==> src/rtl/chirp_gen_pkg.sv <==
// chirp_gen_pkg: state encoding, chirp_parameters field offsets and default parameter values
package chirp_gen_pkg;
  typedef enum logic [1:0] {
    ST_WARMUP = 2'd0,
    ST_READY  = 2'd1,
    ST_CHIRP  = 2'd2,
    ST_DONE   = 2'd3
  } state_e;
  localparam int FIELD_W           = 32;
  localparam int CNT_MAX_LSB       = 0;
  localparam int COEF_LSB          = 32;
  localparam int OFFSET_LSB        = 64;
  localparam int DEF_WARMUP_CYCLES = 16;
  localparam int DEF_PHASE_OUT_W   = 16;
endpackage

==> src/rtl/lfm_phase_accum.sv <==
// lfm_phase_accum: incremental frequency and phase accumulators for one chirp
// Ports: aclk/aresetn clock and async active-low reset; load_i latches offset_i/coef_i and
// zeroes phase; step_i advances one sample; clear_i zeroes everything; freq_o is the current
// frequency word, dac_phase_o the top PHASE_OUT_W bits of the 32-bit phase.
module lfm_phase_accum #(
  parameter int PHASE_OUT_W = 16
) (
  input  logic                   aclk,
  input  logic                   aresetn,
  input  logic                   load_i,
  input  logic                   step_i,
  input  logic                   clear_i,
  input  logic [31:0]            offset_i,
  input  logic [31:0]            coef_i,
  output logic [31:0]            freq_o,
  output logic [PHASE_OUT_W-1:0] dac_phase_o
);
  logic [31:0] freq_q, freq_d, phase_q, phase_d, coef_q, coef_d;
  always_comb begin
    freq_d  = freq_q;
    phase_d = phase_q;
    coef_d  = coef_q;
    if (clear_i) begin
      freq_d  = '0;
      phase_d = '0;
      coef_d  = '0;
    end else if (load_i) begin
      freq_d  = offset_i;
      phase_d = '0;
      coef_d  = coef_i;
    end else if (step_i) begin
      // phase integrates the word of the sample just emitted, then the word ramps
      freq_d  = freq_q + coef_q;
      phase_d = phase_q + freq_q;
    end
  end
  always_ff @(posedge aclk or negedge aresetn) begin
    if (!aresetn) begin
      freq_q  <= '0;
      phase_q <= '0;
      coef_q  <= '0;
    end else begin
      freq_q  <= freq_d;
      phase_q <= phase_d;
      coef_q  <= coef_d;
    end
  end
  assign freq_o      = freq_q;
  assign dac_phase_o = phase_q[31 -: PHASE_OUT_W];
endmodule

==> src/rtl/lfm_chirp_generator.sv <==
// lfm_chirp_generator: linear-FM chirp sequencer emitting frequency word and phase per sample
// Ports: aclk/aresetn clock and async active-low reset; chirp_parameters packs
// {reserved, freq_offset, tuning_coef, counter_max}; chirp_init/chirp_enable start and hold
// a chirp; chirp_ready/chirp_active/chirp_done report status; freq_word/dac_phase carry the
// sample, qualified by sample_valid and forced to zero otherwise.
module lfm_chirp_generator
  import chirp_gen_pkg::*;
#(
  parameter int WARMUP_CYCLES = DEF_WARMUP_CYCLES,
  parameter int PHASE_OUT_W   = DEF_PHASE_OUT_W
) (
  input  logic                   aclk,
  input  logic                   aresetn,
  input  logic [127:0]           chirp_parameters,
  input  logic                   chirp_init,
  input  logic                   chirp_enable,
  output logic                   chirp_ready,
  output logic                   chirp_active,
  output logic                   chirp_done,
  output logic [31:0]            freq_word,
  output logic [PHASE_OUT_W-1:0] dac_phase,
  output logic                   sample_valid
);
  state_e state_q, state_d;
  logic [31:0] warm_q, warm_d, cmax_q, cmax_d, k_q, k_d, freq;
  logic [PHASE_OUT_W-1:0] phase;
  logic load, step, clear, unused_reserved;
  assign unused_reserved = ^chirp_parameters[127:96];
  always_comb begin
    state_d = state_q;
    warm_d  = warm_q;
    cmax_d  = cmax_q;
    k_d     = k_q;
    load    = 1'b0;
    step    = 1'b0;
    clear   = 1'b0;
    case (state_q)
      ST_WARMUP: begin
        if (warm_q == 32'(WARMUP_CYCLES)) state_d = ST_READY;
        else warm_d = warm_q + 32'd1;
      end
      ST_READY: begin
        if (chirp_init && chirp_enable) begin
          state_d = ST_CHIRP;
          load    = 1'b1;
          cmax_d  = chirp_parameters[CNT_MAX_LSB +: FIELD_W];
          k_d     = '0;
        end
      end
      ST_CHIRP: begin
        // losing enable aborts silently and wins over reaching the last sample
        if (!chirp_enable) begin
          state_d = ST_READY;
          clear   = 1'b1;
        end else if (k_q == cmax_q) begin
          state_d = ST_DONE;
          clear   = 1'b1;
        end else begin
          step = 1'b1;
          k_d  = k_q + 32'd1;
        end
      end
      ST_DONE: state_d = ST_READY;
      default: begin
        state_d = ST_WARMUP;
        warm_d  = '0;
      end
    endcase
  end
  always_ff @(posedge aclk or negedge aresetn) begin
    if (!aresetn) begin
      state_q <= ST_WARMUP;
      warm_q  <= '0;
      cmax_q  <= '0;
      k_q     <= '0;
    end else begin
      state_q <= state_d;
      warm_q  <= warm_d;
      cmax_q  <= cmax_d;
      k_q     <= k_d;
    end
  end
  lfm_phase_accum #(.PHASE_OUT_W(PHASE_OUT_W)) u_accum (
    .aclk        (aclk),
    .aresetn     (aresetn),
    .load_i      (load),
    .step_i      (step),
    .clear_i     (clear),
    .offset_i    (chirp_parameters[OFFSET_LSB +: FIELD_W]),
    .coef_i      (chirp_parameters[COEF_LSB +: FIELD_W]),
    .freq_o      (freq),
    .dac_phase_o (phase)
  );
  assign chirp_ready  = state_q == ST_READY;
  assign chirp_active = state_q == ST_CHIRP;
  assign chirp_done   = state_q == ST_DONE;
  assign sample_valid = chirp_active;
  assign freq_word    = chirp_active ? freq : '0;
  assign dac_phase    = chirp_active ? phase : '0;
endmodule

==> config.mk <==
export PLATFORM = ihp-sg13g2
export DESIGN_NAME = lfm_chirp_generator
export DESIGN_NICKNAME = d
export VERILOG_FILES = /design/src/rtl/chirp_gen_pkg.sv /design/src/rtl/lfm_phase_accum.sv /design/src/rtl/lfm_chirp_generator.sv
export SDC_FILE = /design/constraint.sdc
export NUM_CORES = 1
export LEC_CHECK = 0
export BUFFER_PORTS_ARGS = -buffer_cell sg13g2_buf_2
export CAP_MARGIN = 20
export CELL_PAD_IN_SITES_DETAIL_PLACEMENT = 0
export CELL_PAD_IN_SITES_GLOBAL_PLACEMENT = 1
export CORE_AREA = 24 24 248 251
export CTS_CLUSTER_DIAMETER = 40
export DETAILED_ROUTE_END_ITERATION = 12
export DIE_AREA = 0 0 272 275
export PLACE_DENSITY = 0.85
export RECOVER_POWER = 50
export SYNTH_ARGS = -nofsm -noshare
export SYNTH_HDL_FRONTEND = slang
export SYNTH_SLANG_ARGS = --single-unit
==> constraint.sdc <==
create_clock -name aclk -period 5.7 [get_ports aclk]
set_clock_uncertainty 0.05 [all_clocks]
set_input_delay 0.855 -clock aclk [delete_from_list [all_inputs] [get_ports aclk]]
set_output_delay 0.855 -clock aclk [all_outputs]
set_load 0.005 [all_outputs]
# [Word level (Yosys, flattened, before mapping)]
# Cells that the tools add are included.
[classes] n_eq_ne=10 n_addsub=4 n_reduce_logical=9 n_mux=27 bitwise_logic=1
[ops] cell="two-way mux 32 bit" n=12
[ops] cell="adder 32 x 1 -> 32 bit, second input constant" n=2
[ops] cell="adder 32 bit" n=2
[ops] cell="one-hot mux 32 bit (2 select lines)" n=1
[ops] cell="== test 32 bit" n=1
[ops] cell="== test 32 x 5 -> 1 bit, second input constant" n=1
[ops] cell="two-way mux 16 bit" n=1
[ops] cell="two-way mux 1 bit" n=8
[ops] cell="two-way mux 2 bit" n=4
[ops] cell="one-hot mux 2 bit (4 select lines)" n=1
[ops] cell="!= test 2 bit, second input constant" n=3
[ops] cell="== test 2 bit, second input constant" n=2
[ops] cell="AND reduction 2 bit" n=2
[ops] cell="AND reduction 4 bit" n=1
[ops] cell="nonzero test 2 bit" n=2
[ops] cell="!= test 3 x 2 -> 1 bit, second input constant" n=1
[ops] cell="AND reduction 3 bit" n=1
[ops] cell="nonzero test 3 bit" n=1
[ops] cell="== test 2 x 1 -> 1 bit, second input constant" n=1
[ops] cell="logical NOT 2 bit" n=1
[ops] cell="!= test 2 x 1 -> 1 bit, second input constant" n=1
[ops] cell="logical AND 1 bit" n=1
[ops] cell="NOT 1 bit" n=1
[word_totals] register_bits=194 word_cells=58 inputBits=132 output_inout_bits=52

# [Depth between registers and ports, before layout]
# Gate-level depths: netlist (run 1).
[depth] word_depth=7 depth_mapped=16 depth_no_buf=13

# [By module]
# Synthesis (run 1) repeated with hierarchy kept, for this count alone.
[unflattened] hier_cells=1527 hier_area_um2=23176.8
[by_module_without_submodules] module="lfm_phase_accum" cells_per_inst=990 instances=1 seq_area_each_um2=4702.9 area_per_inst_um2=13210.3
[by_module_without_submodules] module="lfm_chirp_generator" cells_per_inst=537 instances=1 seq_area_each_um2=4800.9 area_per_inst_um2=9966.5

# [Worst setup path after synthesis (run 1)]
# OpenSTA, ideal clock, no wires.
[synth_timing] kind="reg-to-reg" from="reg warm_q[1]" to="reg warm_q[31]" path_slack_ns=3.375 t_required_ns=5.528 path_stages_with_launch=15 setup_ns=0.122 synth_period_minus_slack_ns=2.325 t_arrival_ns=2.153 path_buffers=1 cell_sequence="dfrbpq_1 -> nor4_1 -> nand4_1 -> nor3_1 -> nor4_2 -> and4_1 -> nand4_1 -> nor3_2 -> and4_1 -> buf_1 -> nand4_1 -> nor2_2 -> and4_1 -> nand3_1 -> xnor2_1"
[synth_via] elab_chain_len=3 elab_cells_between_ends=4 cone_classes="add/sub (1); eq/ne (1); bitwise (1); reduce/logical (1)"
[synth_rtl] element="start, declared" line="lfm_chirp_generator.sv:25" rtl="logic [31:0] warm_q, warm_d, cmax_q, cmax_d, k_q, k_d, freq;"
[synth_rtl] element="start signal, assigned" line="lfm_chirp_generator.sv:78" rtl="warm_q <= warm_d;"
[synth_rtl] element="parallel branches: the longest is 3 deep, another holds adder 32 x 1 -> 32 bit"
# Several ways; the timed one is not identified.
# A chain may end at the register's enable or synchronous reset.

# [Final worst setup path (run 1)]
[layout_timing] from="reg u_accum.freq_q[4], in the netlist u_accum.freq_o[4]" to="reg u_accum.freq_q[30], in the netlist u_accum.freq_o[30]"
[layout_via] elab_chain_len=4
[layout_rtl] element="start, declared" line="lfm_phase_accum.sv:18" rtl="logic [31:0] freq_q, freq_d, phase_q, phase_d, coef_q, coef_d;"
[layout_rtl] element="start signal, assigned" line="lfm_phase_accum.sv:43" rtl="freq_q <= freq_d;"
[layout_rtl] element="adder 32 bit" line="lfm_phase_accum.sv:33" rtl="freq_d = freq_q + coef_q;"
[layout_rtl] element="two-way mux 32 bit" line="lfm_phase_accum.sv:31" rtl="end else if (step_i) begin"
[layout_rtl] element="two-way mux 32 bit" line="lfm_phase_accum.sv:27" rtl="end else if (load_i) begin"
[layout_rtl] element="two-way mux 32 bit" line="lfm_phase_accum.sv:23" rtl="if (clear_i) begin"
# Every way passes these cells. The select of a mux whose other input is x is not followed.

==> out/results.ini, run 1 <==
[global_route]
grt_max_degree=17
track_usage=0.08200
grt_pass1_vias=10980
antenna_found_initial=0
overflow=0
grt_pass1_wl_um=73660

[sta]
finalSetupViolations=0
setup_tns_ns=0
max_slew_margin=0.7856
min_period_ns=3.052
whs_ns=0.2430
hold_viol_final=0
timing.fmax_mhz=327.6
finalCritPeriodShare=0.5354
drv_slew=0
grt_setup_unrepaired=no
fanout_violations=1
tightestPinTransition_ns=0.5377

[floorplanning]
pin_count=184
rows=59
die_w_um=272
core_um2=49890
nWellTaps=0
die_area_um2=74800
die_h_um=275
start_util=0.4485

[finish]
multiInputGateArea_um2=11530
register_area_um2=9504
antennaDiodeCount=0
nNetsFinal=1840
fillCellCount=2901
drive_gt1_frac=0.1177
fin_util=0.5029
postLayoutCellArea_um2=25090
synthToLayoutAreaGrowth_pct=12.12

[power_and_ir_drop]
swShare=0.2510
p_sw_uw=1138
pwr-share-clk=0.280
power.leakage_uw=1.685
p_int_uw=3392
power_density_nw_per_um2=180.6
total_power_uw=4531
seqPwrFrac=0.510
worst_ir_drop_vdd_v=0.002492
p_comb_frac=0.209

[detailed_routing]
wl_metal3_um=20980
highest_layer=Metal5
firstDrtPassIters=4
drt_iter0_drc=495
drt-total-wl_um=47300
metal4_length_um=895
drtAntennaViolNets=0
wl_per_cell_um=27.69
drt-vias-per-instance=6.296
drc=0
metal2_length_um=25410
vias=10750

[clock_tree]
root_buffer=buf_8
cts_made_buffers=49
cts_tree=built
insertion_delay_ns=0.38
clock_sinks=194
clkTransAtPathRegs_ns=0.03
postCtsSetupRepairBufs=0
post_cts_resized=0
ctsLongestPathBuffers=3
hold_buffers=0
htree_num_levels=5

[logic_synthesis]
syn_area_per_cell_um2=14.84
synth_comb_area_leader=simple AND/OR/NAND/NOR gates
syn_nets=1640
ys_seq_area_frac=0.4248
synth.most_common_cell=nand2_1
yosys-top-cells-area=dfrbpq_1 42%, nand2_1 6.7%, xnor2_1 6.6%
synth_warnings=1
ys.flop_type=dfrbpq_1
ys_ff_latch=194
synth_cell_types=34
yosys.area_share.xor_xnor=0.1051
yosys.area_share.simple=0.2392
syn_area_um2=22380
synth_cells=1508
netlist.top_cell.by_area=dfrbpq_1
synthMuxAreaShare=0.02676
synth_compound_area_frac=0.1449
yosys-top-cells-count=208 x nand2_1, 194 x dfrbpq_1, 138 x nor2_1
synth_top_area_share=0.4248

[run]
cap_violations=0

[worst_setup_path]
path_max_fanout=8
cp-start-kind=register
crit_arrival_ns=3.25
critPathRequiredTime_ns=5.90
rrSetupSlack_ns=2.65
crit_type=register to register
end_kind=register

[placed_design]
postPlaceCellArea_um2=23590
port_buffers=151
post-dp-hpwl_um=36990
gp_congestion=0.5022

[hold_path]
worstHoldPathType=register to register

[status]
status=finished, violations left
violations=fanout limit

==> worst max-delay path, cell delays in order (launching register included) <==
cell      delay [ns]
dfrbpq_1        0.21
buf_1           0.17
nor3_1          0.13
or4_1           0.12
a22oi_1         0.15
a221oi_1        0.50
o21ai_1         0.31
a22oi_1         0.20
nor3_2          0.08
a221oi_1        0.28
nor3_1          0.12
o21ai_1         0.18
nand3_1         0.22
nand3_1         0.09
nand4_1         0.12
==> through the flow <==
| step | cells | setup WS, ns |
|---|---|---|
| 2_1_floorplan | 1508 | 3.375 |
| 3_3_place_gp | 1657 | 2.597 |
| 3_5_place_dp | 1657 | 2.537 |
| 4_1_cts | 1708 | 2.628 |
| 5_1_grt | 1708 | 2.404 |
| 6_report | 1708 | 2.648 |
==> flip-flops by register name (all words and copies together) (netlist names) <==
signal	count
cmax_q	32
k_q	32
state_q	2
u_accum.coef_q	32
u_accum.freq_o	32
u_accum.phase_q	32
warm_q	32
==> cell type report <==
type / instances / share of cell area
clock buffers: 49 / 0.05996
clock inverters: 2 / 0.0004339
inverters: 48 / 0.01041
multi-input cells: 1138 / 0.4595
flip-flops and latches: 194 / 0.3788
repair buffers: 277 / 0.09091
==> routing by layer <==
metal | vias to the layer above | GRT usage
Metal1 | 5645 | -
Metal2 | 4919 | 0.2016
Metal3 | 188 | 0.1326
Metal4 | 2 | 0.0001135
Metal5 | - | 0
==> power by group through the flow <==
stage	clock network (uW)	registers, uW	logic, uW
2_1_floorplan	0	2220	825
3_3_place_gp	0	2320	914
3_5_place_dp	0	2330	937
4_1_cts	1280	2310	945
5_1_grt	1340	2340	1060
6_report	1270	2310	949
==> cell usage in the layout (no fill, tap or decap), drive strengths merged <==
cell type and count:
a21o 38, a21oi 106, a221oi 23, a22oi 27, and2 54, and3 18
and4 11, buf 326, dfrbpq 194, inv 50, mux2 33, nand2 208
nand2b 11, nand3 39, nand3b 11, nand4 27, nor2 139, nor2b 8
nor3 32, nor4 16, o21ai 129, or2 24, or3 20, or4 2
xnor2 101, xor2 61
==> kinds of logic (layout without fill, tap and decap cells) <==
logic type	after synthesis	after routing
AO/OA/AOI/OAI	323	323
XOR/XNOR	162	162
buffers and inverters	176	376
flip-flops	194	194
multiplexers	33	33
AND/OR/NAND/NOR	620	620
==> path summary, 6_finish.rpt <==
check | start | depth (start not counted) | endpoint
max in group asynchronous | aresetn | 6 | cmax_q[0]
worst min-delay path | warm_q[20] | 1 | warm_q[20]
worst max register to register | u_accum.freq_o[4] | 14 | u_accum.freq_o[30]
min in group asynchronous | aresetn | 1 | u_accum.phase_q[4]
worst max-delay path | u_accum.freq_o[4] | 14 | u_accum.freq_o[30]
worst min register to register | warm_q[20] | 1 | warm_q[20]
Note: power is estimated with default switching activity, not from simulation.
==> run 2: changes to the inputs <==
- CORE_AREA: 24 24 248 251 -> 24 24 256 259
- DIE_AREA: 0 0 272 275 -> 0 0 280 283
- PLACE_DENSITY: 0.85 -> 0.84
- clock period: 5.7 -> 2.8 ns (I/O delays scaled with it)
==> run 2 against run 1 <==
  * Register-to-register slack lost 2.4 ns
  * Via count rose by 1.2%
  * Non-clock buffer count rose by 26
  * Clock power up 100%
  * Sequential share of layout area decreased by 0.35 points
  * The run still ends with fanout limit unresolved
  * Final cell count rose by 1.5%
  * Critical path type unchanged
  * Setup slack worse by 2.4 ns
  * Global-route usage decreased by 0.25 points
  * Power up 100%
  * Utilization down 2.9 points
==> out/results.ini, run 2 (same netlist as run 1, synthesis figures left out) <==
[power_and_ir_drop]
p_sw_uw=2331  ; +100%
total_power_uw=9261  ; +100%
swShare=0.2517  ; +0.0006679
worst_ir_drop_vdd_v=0.01152  ; +360%
pwr-share-clk=0.278  ; -0.002
seqPwrFrac=0.508  ; -0.002
power_density_nw_per_um2=365.7  ; +100%
p_comb_frac=0.213  ; +0.004
power.leakage_uw=1.888  ; +12%
p_int_uw=6928  ; +100%

[sta]
tightestPinTransition_ns=0.3167  ; -0.2210 ns
timing.fmax_mhz=387.9  ; +18%
hold_viol_final=0  ; unchanged
whs_ns=0.1557  ; -0.08728 ns
finalCritPeriodShare=0.9208  ; +0.3853
min_period_ns=2.578  ; -0.4739 ns
fanout_violations=1  ; unchanged
finalSetupViolations=0  ; unchanged
max_slew_margin=0.8737  ; +0.08812
drv_slew=0  ; unchanged

[worst_setup_path]
crit_arrival_ns=2.78  ; -0.47 ns
cpPeakStageDelay_ns=0.30  ; -0.20 ns
cp_num_buf_inv=1  ; unchanged
critPathTopFamily=compound AO/OA/AOI/OAI gates
crit_slowest_cell=a221oi_1
path_max_fanout=8  ; unchanged
cp_cell_sequence=buf_1, a21o_1, a221oi_1, o21ai_1, nand4_1, and3_1, a221oi_1, a221oi_1, nor3_1, nor3_1, nand2_1, a21o_1, a21o_1, nand3_1
cp-start-kind=register
end_kind=register
crit_type=register to register
critPathRequiredTime_ns=3.00  ; -2.90 ns

[finish]
nNetsFinal=1866  ; +1.4%
final_cell_mix=208 x nand2_1, 194 x dfrbpq_1, 156 x buf_2
final_common_cell=nand2_1
fin_cells=1734  ; +1.5%
synthToLayoutAreaGrowth_pct=13.17
postLayoutCellArea_um2=25320  ; +0.93%
drive_gt1_frac=0.1223  ; +0.004579
antennaDiodeCount=0  ; unchanged

[floorplanning]
die_w_um=280  ; +2.9%
pin_count=184  ; unchanged
die_h_um=283  ; +2.9%
start_util=0.4186  ; -0.02998
core_um2=53460  ; +7.2%
die_area_um2=79240  ; +5.9%
nWellTaps=0  ; unchanged
rows=61  ; +3.4%

[clock_tree]
clkTransAtPathRegs_ns=0.03  ; about the same
clock_sinks=194  ; unchanged
htree_num_levels=5  ; unchanged
ctsLongestPathBuffers=3  ; unchanged
hold_buffers=0  ; unchanged
cts_tree=built
root_buffer=buf_8
cts_made_buffers=49  ; unchanged
insertion_delay_ns=0.39  ; about the same

[status]
violations=fanout limit
status=finished, violations left

[global_route]
track_usage=0.07952  ; -0.002480
overflow=0  ; unchanged
grtUsagemetal2=0.1954  ; -0.006269
grt_max_degree=17  ; unchanged
grt_pass1_vias=11180  ; +1.8%
grtUsagemetal3=0.1283  ; -0.004274
grt-busiest-layer=Metal2
antenna_found_initial=0  ; unchanged
grt_util_metal4=0.0004816  ; +0.0003681
grt_pass1_wl_um=74920  ; +1.7%

[placed_design]
place_inst=1676  ; +1.1%
post-dp-hpwl_um=38200  ; +3.3%
postPlaceCellArea_um2=23750  ; +0.67%
port_buffers=151  ; unchanged
gp_congestion=0.5094  ; +1.4%

[detailed_routing]
drt-vias-per-instance=6.276  ; -0.32%
firstDrtPassIters=4  ; unchanged
drt_iter0_drc=470  ; -5.1%
drtAntennaViolNets=0  ; unchanged
vias=10880  ; +1.2%
drt-total-wl_um=48590  ; +2.7%
wl_per_cell_um=28.02  ; +1.2%
drc=0  ; unchanged

[hold_path]
worstHoldPathType=input pin to register

[run]
cap_violations=0  ; unchanged

## run 2: cell count changes in the layout (fill, tap and decap cells not counted), sizes merged
cell	previous run	this run
buf	326	352
## run 2: worst register-to-register path, stage delays in order (launching register included)
cell	delay, ns
dfrbpq_1	0.17
buf_1	0.16
a21o_1	0.16
a221oi_1	0.27
o21ai_1	0.17
nand4_1	0.09
and3_1	0.20
a221oi_1	0.15
a221oi_1	0.30
nor3_1	0.11
nor3_1	0.23
nand2_1	0.12
a21o_1	0.15
a21o_1	0.11
nand3_1	0.03
## run 2: cell type report
cell class / instances / area [um^2]
Clock buffer: 49 / 1504
Clock inverter: 2 / 10.89
Fill cell: 3193 / 28140
Inverter: 48 / 261.3
Multi-Input combinational cell: 1138 / 11550
Sequential cell: 194 / 9504
Timing Repair Buffer: 303 / 2489
## run 2: repair_timing
item                       in CTS  in global routing
setup buffers                   0                  7
gates resized for setup         0                  1
setup endpoints to repair       0                  6
## run 2: power groups by stage
stage	sequential (uW)	clock [uW]	combinational, uW
2_1_floorplan	4520	0	1680
3_3_place_gp	4720	0	1890
3_5_place_dp	4740	0	1940
4_1_cts	4710	2600	1950
5_1_grt	4760	2720	2190
6_report	4710	2580	1980
## run 2: metrics by stage
| stage | setup slack, ns | util | setup TNS, ns |
|---|---|---|---|
| final | 0.2218 | 0.4737 | 0 |
| after global routing | -0.005123 | 0.4737 | -0.005123 |
| after floorplan | 0.4750 | - | 0 |
| after detailed placement | 0.09564 | 0.4443 | 0 |
| after CTS | 0.06850 | 0.4727 | 0 |
| after global placement | 0.1581 | 0.4443 | 0 |
## run 2: metal layers
metal | vias up | wire (um)
Metal5 | - | 0
Metal4 | 0 | 804
Metal3 | 147 | 21520
Metal2 | 5032 | 26270
Metal1 | 5704 | -
## run 2: path summary, 6_finish.rpt
| path | start | end | slack, ns | cells after the start |
|---|---|---|---|---|
| hold reg to reg | warm_q[31] | warm_q[31] | 0.23 | 1 |
| setup / recovery | u_accum.freq_o[0] | u_accum.phase_q[31] | 0.22 | 14 |
| min in group asynchronous | aresetn | u_accum.phase_q[7] | 0.39 | 1 |
| setup reg to reg | u_accum.freq_o[0] | u_accum.phase_q[31] | 0.22 | 14 |
| max in group asynchronous | aresetn | k_q[29] | 1.42 | 5 |
| hold / removal | chirp_parameters[62] | u_accum.coef_q[30] | 0.16 | 3 |
==> run 3: changes to the inputs <==
- RECOVER_POWER: 50 -> unset
==> run 3 against run 2 <==
  * The flow still finishes with violations (fanout limit)
  * Critical path depth unchanged
  * Combinational power about the same
  * Sequential share of layout area hardly changed
  * Sequential power barely moved
  * Clock power about the same
  * First-iteration DRC count decreased by 0.21%
  * Fmax about the same
  * Die area stayed put
  * Final cell count did not move
  * Design area about the same
  * Global-route usage unchanged
  * Routed wire length grew 0.11%
  * Largest power group unchanged
  * Highest routed layer unchanged
==> out/results.ini, run 3 (same netlist as run 1, synthesis figures left out) <==
[status]
status=finished, violations left
violations=fanout limit

[global_route]
antenna_found_initial=0  ; unchanged
grt_pass1_wl_um=74920  ; unchanged
overflow=0  ; unchanged
grt_max_degree=17  ; unchanged
grt_pass1_vias=11180  ; unchanged
track_usage=0.07952  ; unchanged

[detailed_routing]
wl_metal3_um=21520  ; about the same
metal4_length_um=714  ; -11%
metal2_length_um=26410  ; +0.55%
drt_iter0_drc=469  ; -0.21%
drt-total-wl_um=48650  ; +0.11%
drtAntennaViolNets=0  ; unchanged
drt-vias-per-instance=6.269  ; -0.11%
highest_layer=Metal4
wl_per_cell_um=28.05  ; +0.11%
drc=0  ; unchanged
firstDrtPassIters=4  ; unchanged
vias=10870  ; -0.11%

[sta]
whs_ns=0.1553  ; -0.0004220 ns
finalCritPeriodShare=0.9214  ; about the same
tightestPinTransition_ns=0.3172  ; +0.0004416 ns
fanout_violations=1  ; unchanged
hold_viol_final=0  ; unchanged
max_slew_margin=0.8735  ; about the same
finalSetupViolations=0  ; unchanged
setup_slack_ns=0.2200  ; -0.001829 ns
drv_slew=0  ; unchanged
min_period_ns=2.580  ; +0.001829 ns
timing.fmax_mhz=387.6  ; about the same

[finish]
fin_util=0.4738  ; about the same
fillCellCount=3189  ; -0.13%
nNetsFinal=1866  ; unchanged
antennaDiodeCount=0  ; unchanged
synthToLayoutAreaGrowth_pct=13.21  ; about the same
final_common_cell=nand2_1
drive_gt1_frac=0.1251  ; +0.002884
final_cell_mix=208 x nand2_1, 194 x dfrbpq_1, 161 x buf_2
postLayoutCellArea_um2=25330  ; about the same

[worst_setup_path]
worstReg2RegEnd=u_accum.phase_q[31]
critPathRequiredTime_ns=3.00  ; about the same
critPathTopFamily=compound AO/OA/AOI/OAI gates
crit_slowest_cell=a221oi_1
reg2reg_from=u_accum.freq_o[0]
crit_arrival_ns=2.78  ; about the same
cp_cell_sequence=buf_1, a21o_1, a221oi_1, o21ai_1, nand4_1, and3_1, a221oi_1, a221oi_1, nor3_1, nor3_1, nand2_1, a21o_1, a21o_1, nand3_1
cp-start-kind=register
end_kind=register
cpPeakStageDelay_ns=0.30  ; about the same
reg2reg_depth=14  ; unchanged
cp_num_buf_inv=1  ; unchanged
crit_type=register to register
rrSetupSlack_ns=0.22  ; about the same
path_max_fanout=8  ; unchanged

[power_and_ir_drop]
power_density_nw_per_um2=365.7  ; about the same
power.leakage_uw=1.888  ; about the same
worst_ir_drop_vdd_v=0.009254  ; -20%

[floorplanning]
rows=61  ; unchanged
die_h_um=283  ; unchanged
core_um2=53460  ; unchanged
nWellTaps=0  ; unchanged
die_w_um=280  ; unchanged
pin_count=184  ; unchanged
start_util=0.4186  ; unchanged
die_area_um2=79240  ; unchanged

[placed_design]
post-dp-hpwl_um=38200  ; unchanged
pre_cts_slack_ns=0.09564  ; unchanged
port_buffers=151  ; unchanged
gp_congestion=0.5094  ; unchanged
postPlaceCellArea_um2=23750  ; unchanged

[clock_tree]
clock_sinks=194  ; unchanged
cts_made_buffers=49  ; unchanged
root_buffer=buf_8
insertion_delay_ns=0.39  ; about the same
htree_num_levels=5  ; unchanged
hold_buffers=0  ; unchanged
ctsLongestPathBuffers=3  ; unchanged
cts_tree=built
clkTransAtPathRegs_ns=0.03  ; about the same

[hold_path]
worstHoldPathType=input pin to register
whs_endpoint=u_accum.coef_q[30]
hp-start=chirp_parameters[62]
min_path_cells=3  ; unchanged

[run]
cap_violations=0  ; unchanged

## run 3: changes by cell type in the layout (fill, tap and decap cells not counted)
cell	change
buf_1	-5
buf_2	+5
## run 3: cell type report
| type | instances | area (um^2) | area share |
|---|---|---|---|
| Clock buffer | 49 | 1504 | 0.05938 |
| Clock inverter | 2 | 10.89 | 0.0004298 |
| Inverter | 48 | 261.3 | 0.01031 |
| Multi-Input combinational cell | 1138 | 11550 | 0.4561 |
| Sequential cell | 194 | 9504 | 0.3752 |
| Timing Repair Buffer | 303 | 2498 | 0.09863 |
## run 3: how the worst max path moves through the flow
stage | endpoint | depth (start not counted) | slack [ns] | from
2_1_floorplan | warm_q[31] | 14 | 0.47 | warm_q[1]
3_3_place_gp | u_accum.freq_o[30] | 13 | 0.16 | u_accum.coef_q[9]
3_5_place_dp | u_accum.freq_o[30] | 13 | 0.1 | u_accum.coef_q[9]
4_1_cts | u_accum.freq_o[30] | 13 | 0.07 | u_accum.coef_q[9]
5_1_grt | u_accum.phase_q[31] | 14 | -0.005 | u_accum.freq_o[3]
6_report | u_accum.phase_q[31] | 14 | 0.22 | u_accum.freq_o[0]
## run 3: per-stage QoR
| stage | setup TNS [ns] | power [uW] | cells |
|---|---|---|---|
| 6_report | 0 | 9262 | 1734 |
| 5_1_grt | -0.005123 | 9680 | 1734 |
| 4_1_cts | 0 | 9257 | 1727 |
| 3_5_place_dp | 0 | 6673 | 1676 |
| 3_3_place_gp | 0 | 6615 | 1676 |
| 2_1_floorplan | 0 | 6203 | 1508 |
## run 3: what timing repair did
action / CTS / global route
resized for setup: 0 / 1
setup buffers: 0 / 7
endpoints found under the setup margin: 0 / 6
## run 3: metal layers
metal	vias to the layer above	GRT usage
Metal2	5036	0.1954
Metal5	-	0
Metal1	5704	-
Metal4	0	0.0004816
Metal3	131	0.1283
## run 3: tightest hold or removal path, stage by stage
cell,delay [ns]
buf_2,0.06
nand2_1,0.03
a21oi_1,0.05
## run 3: power breakdown
group          switching, uW  internal [uW]  total [uW]
Sequential               352           4360        4710
Clock                    877           1700        2580
Combinational           1100            875        1980
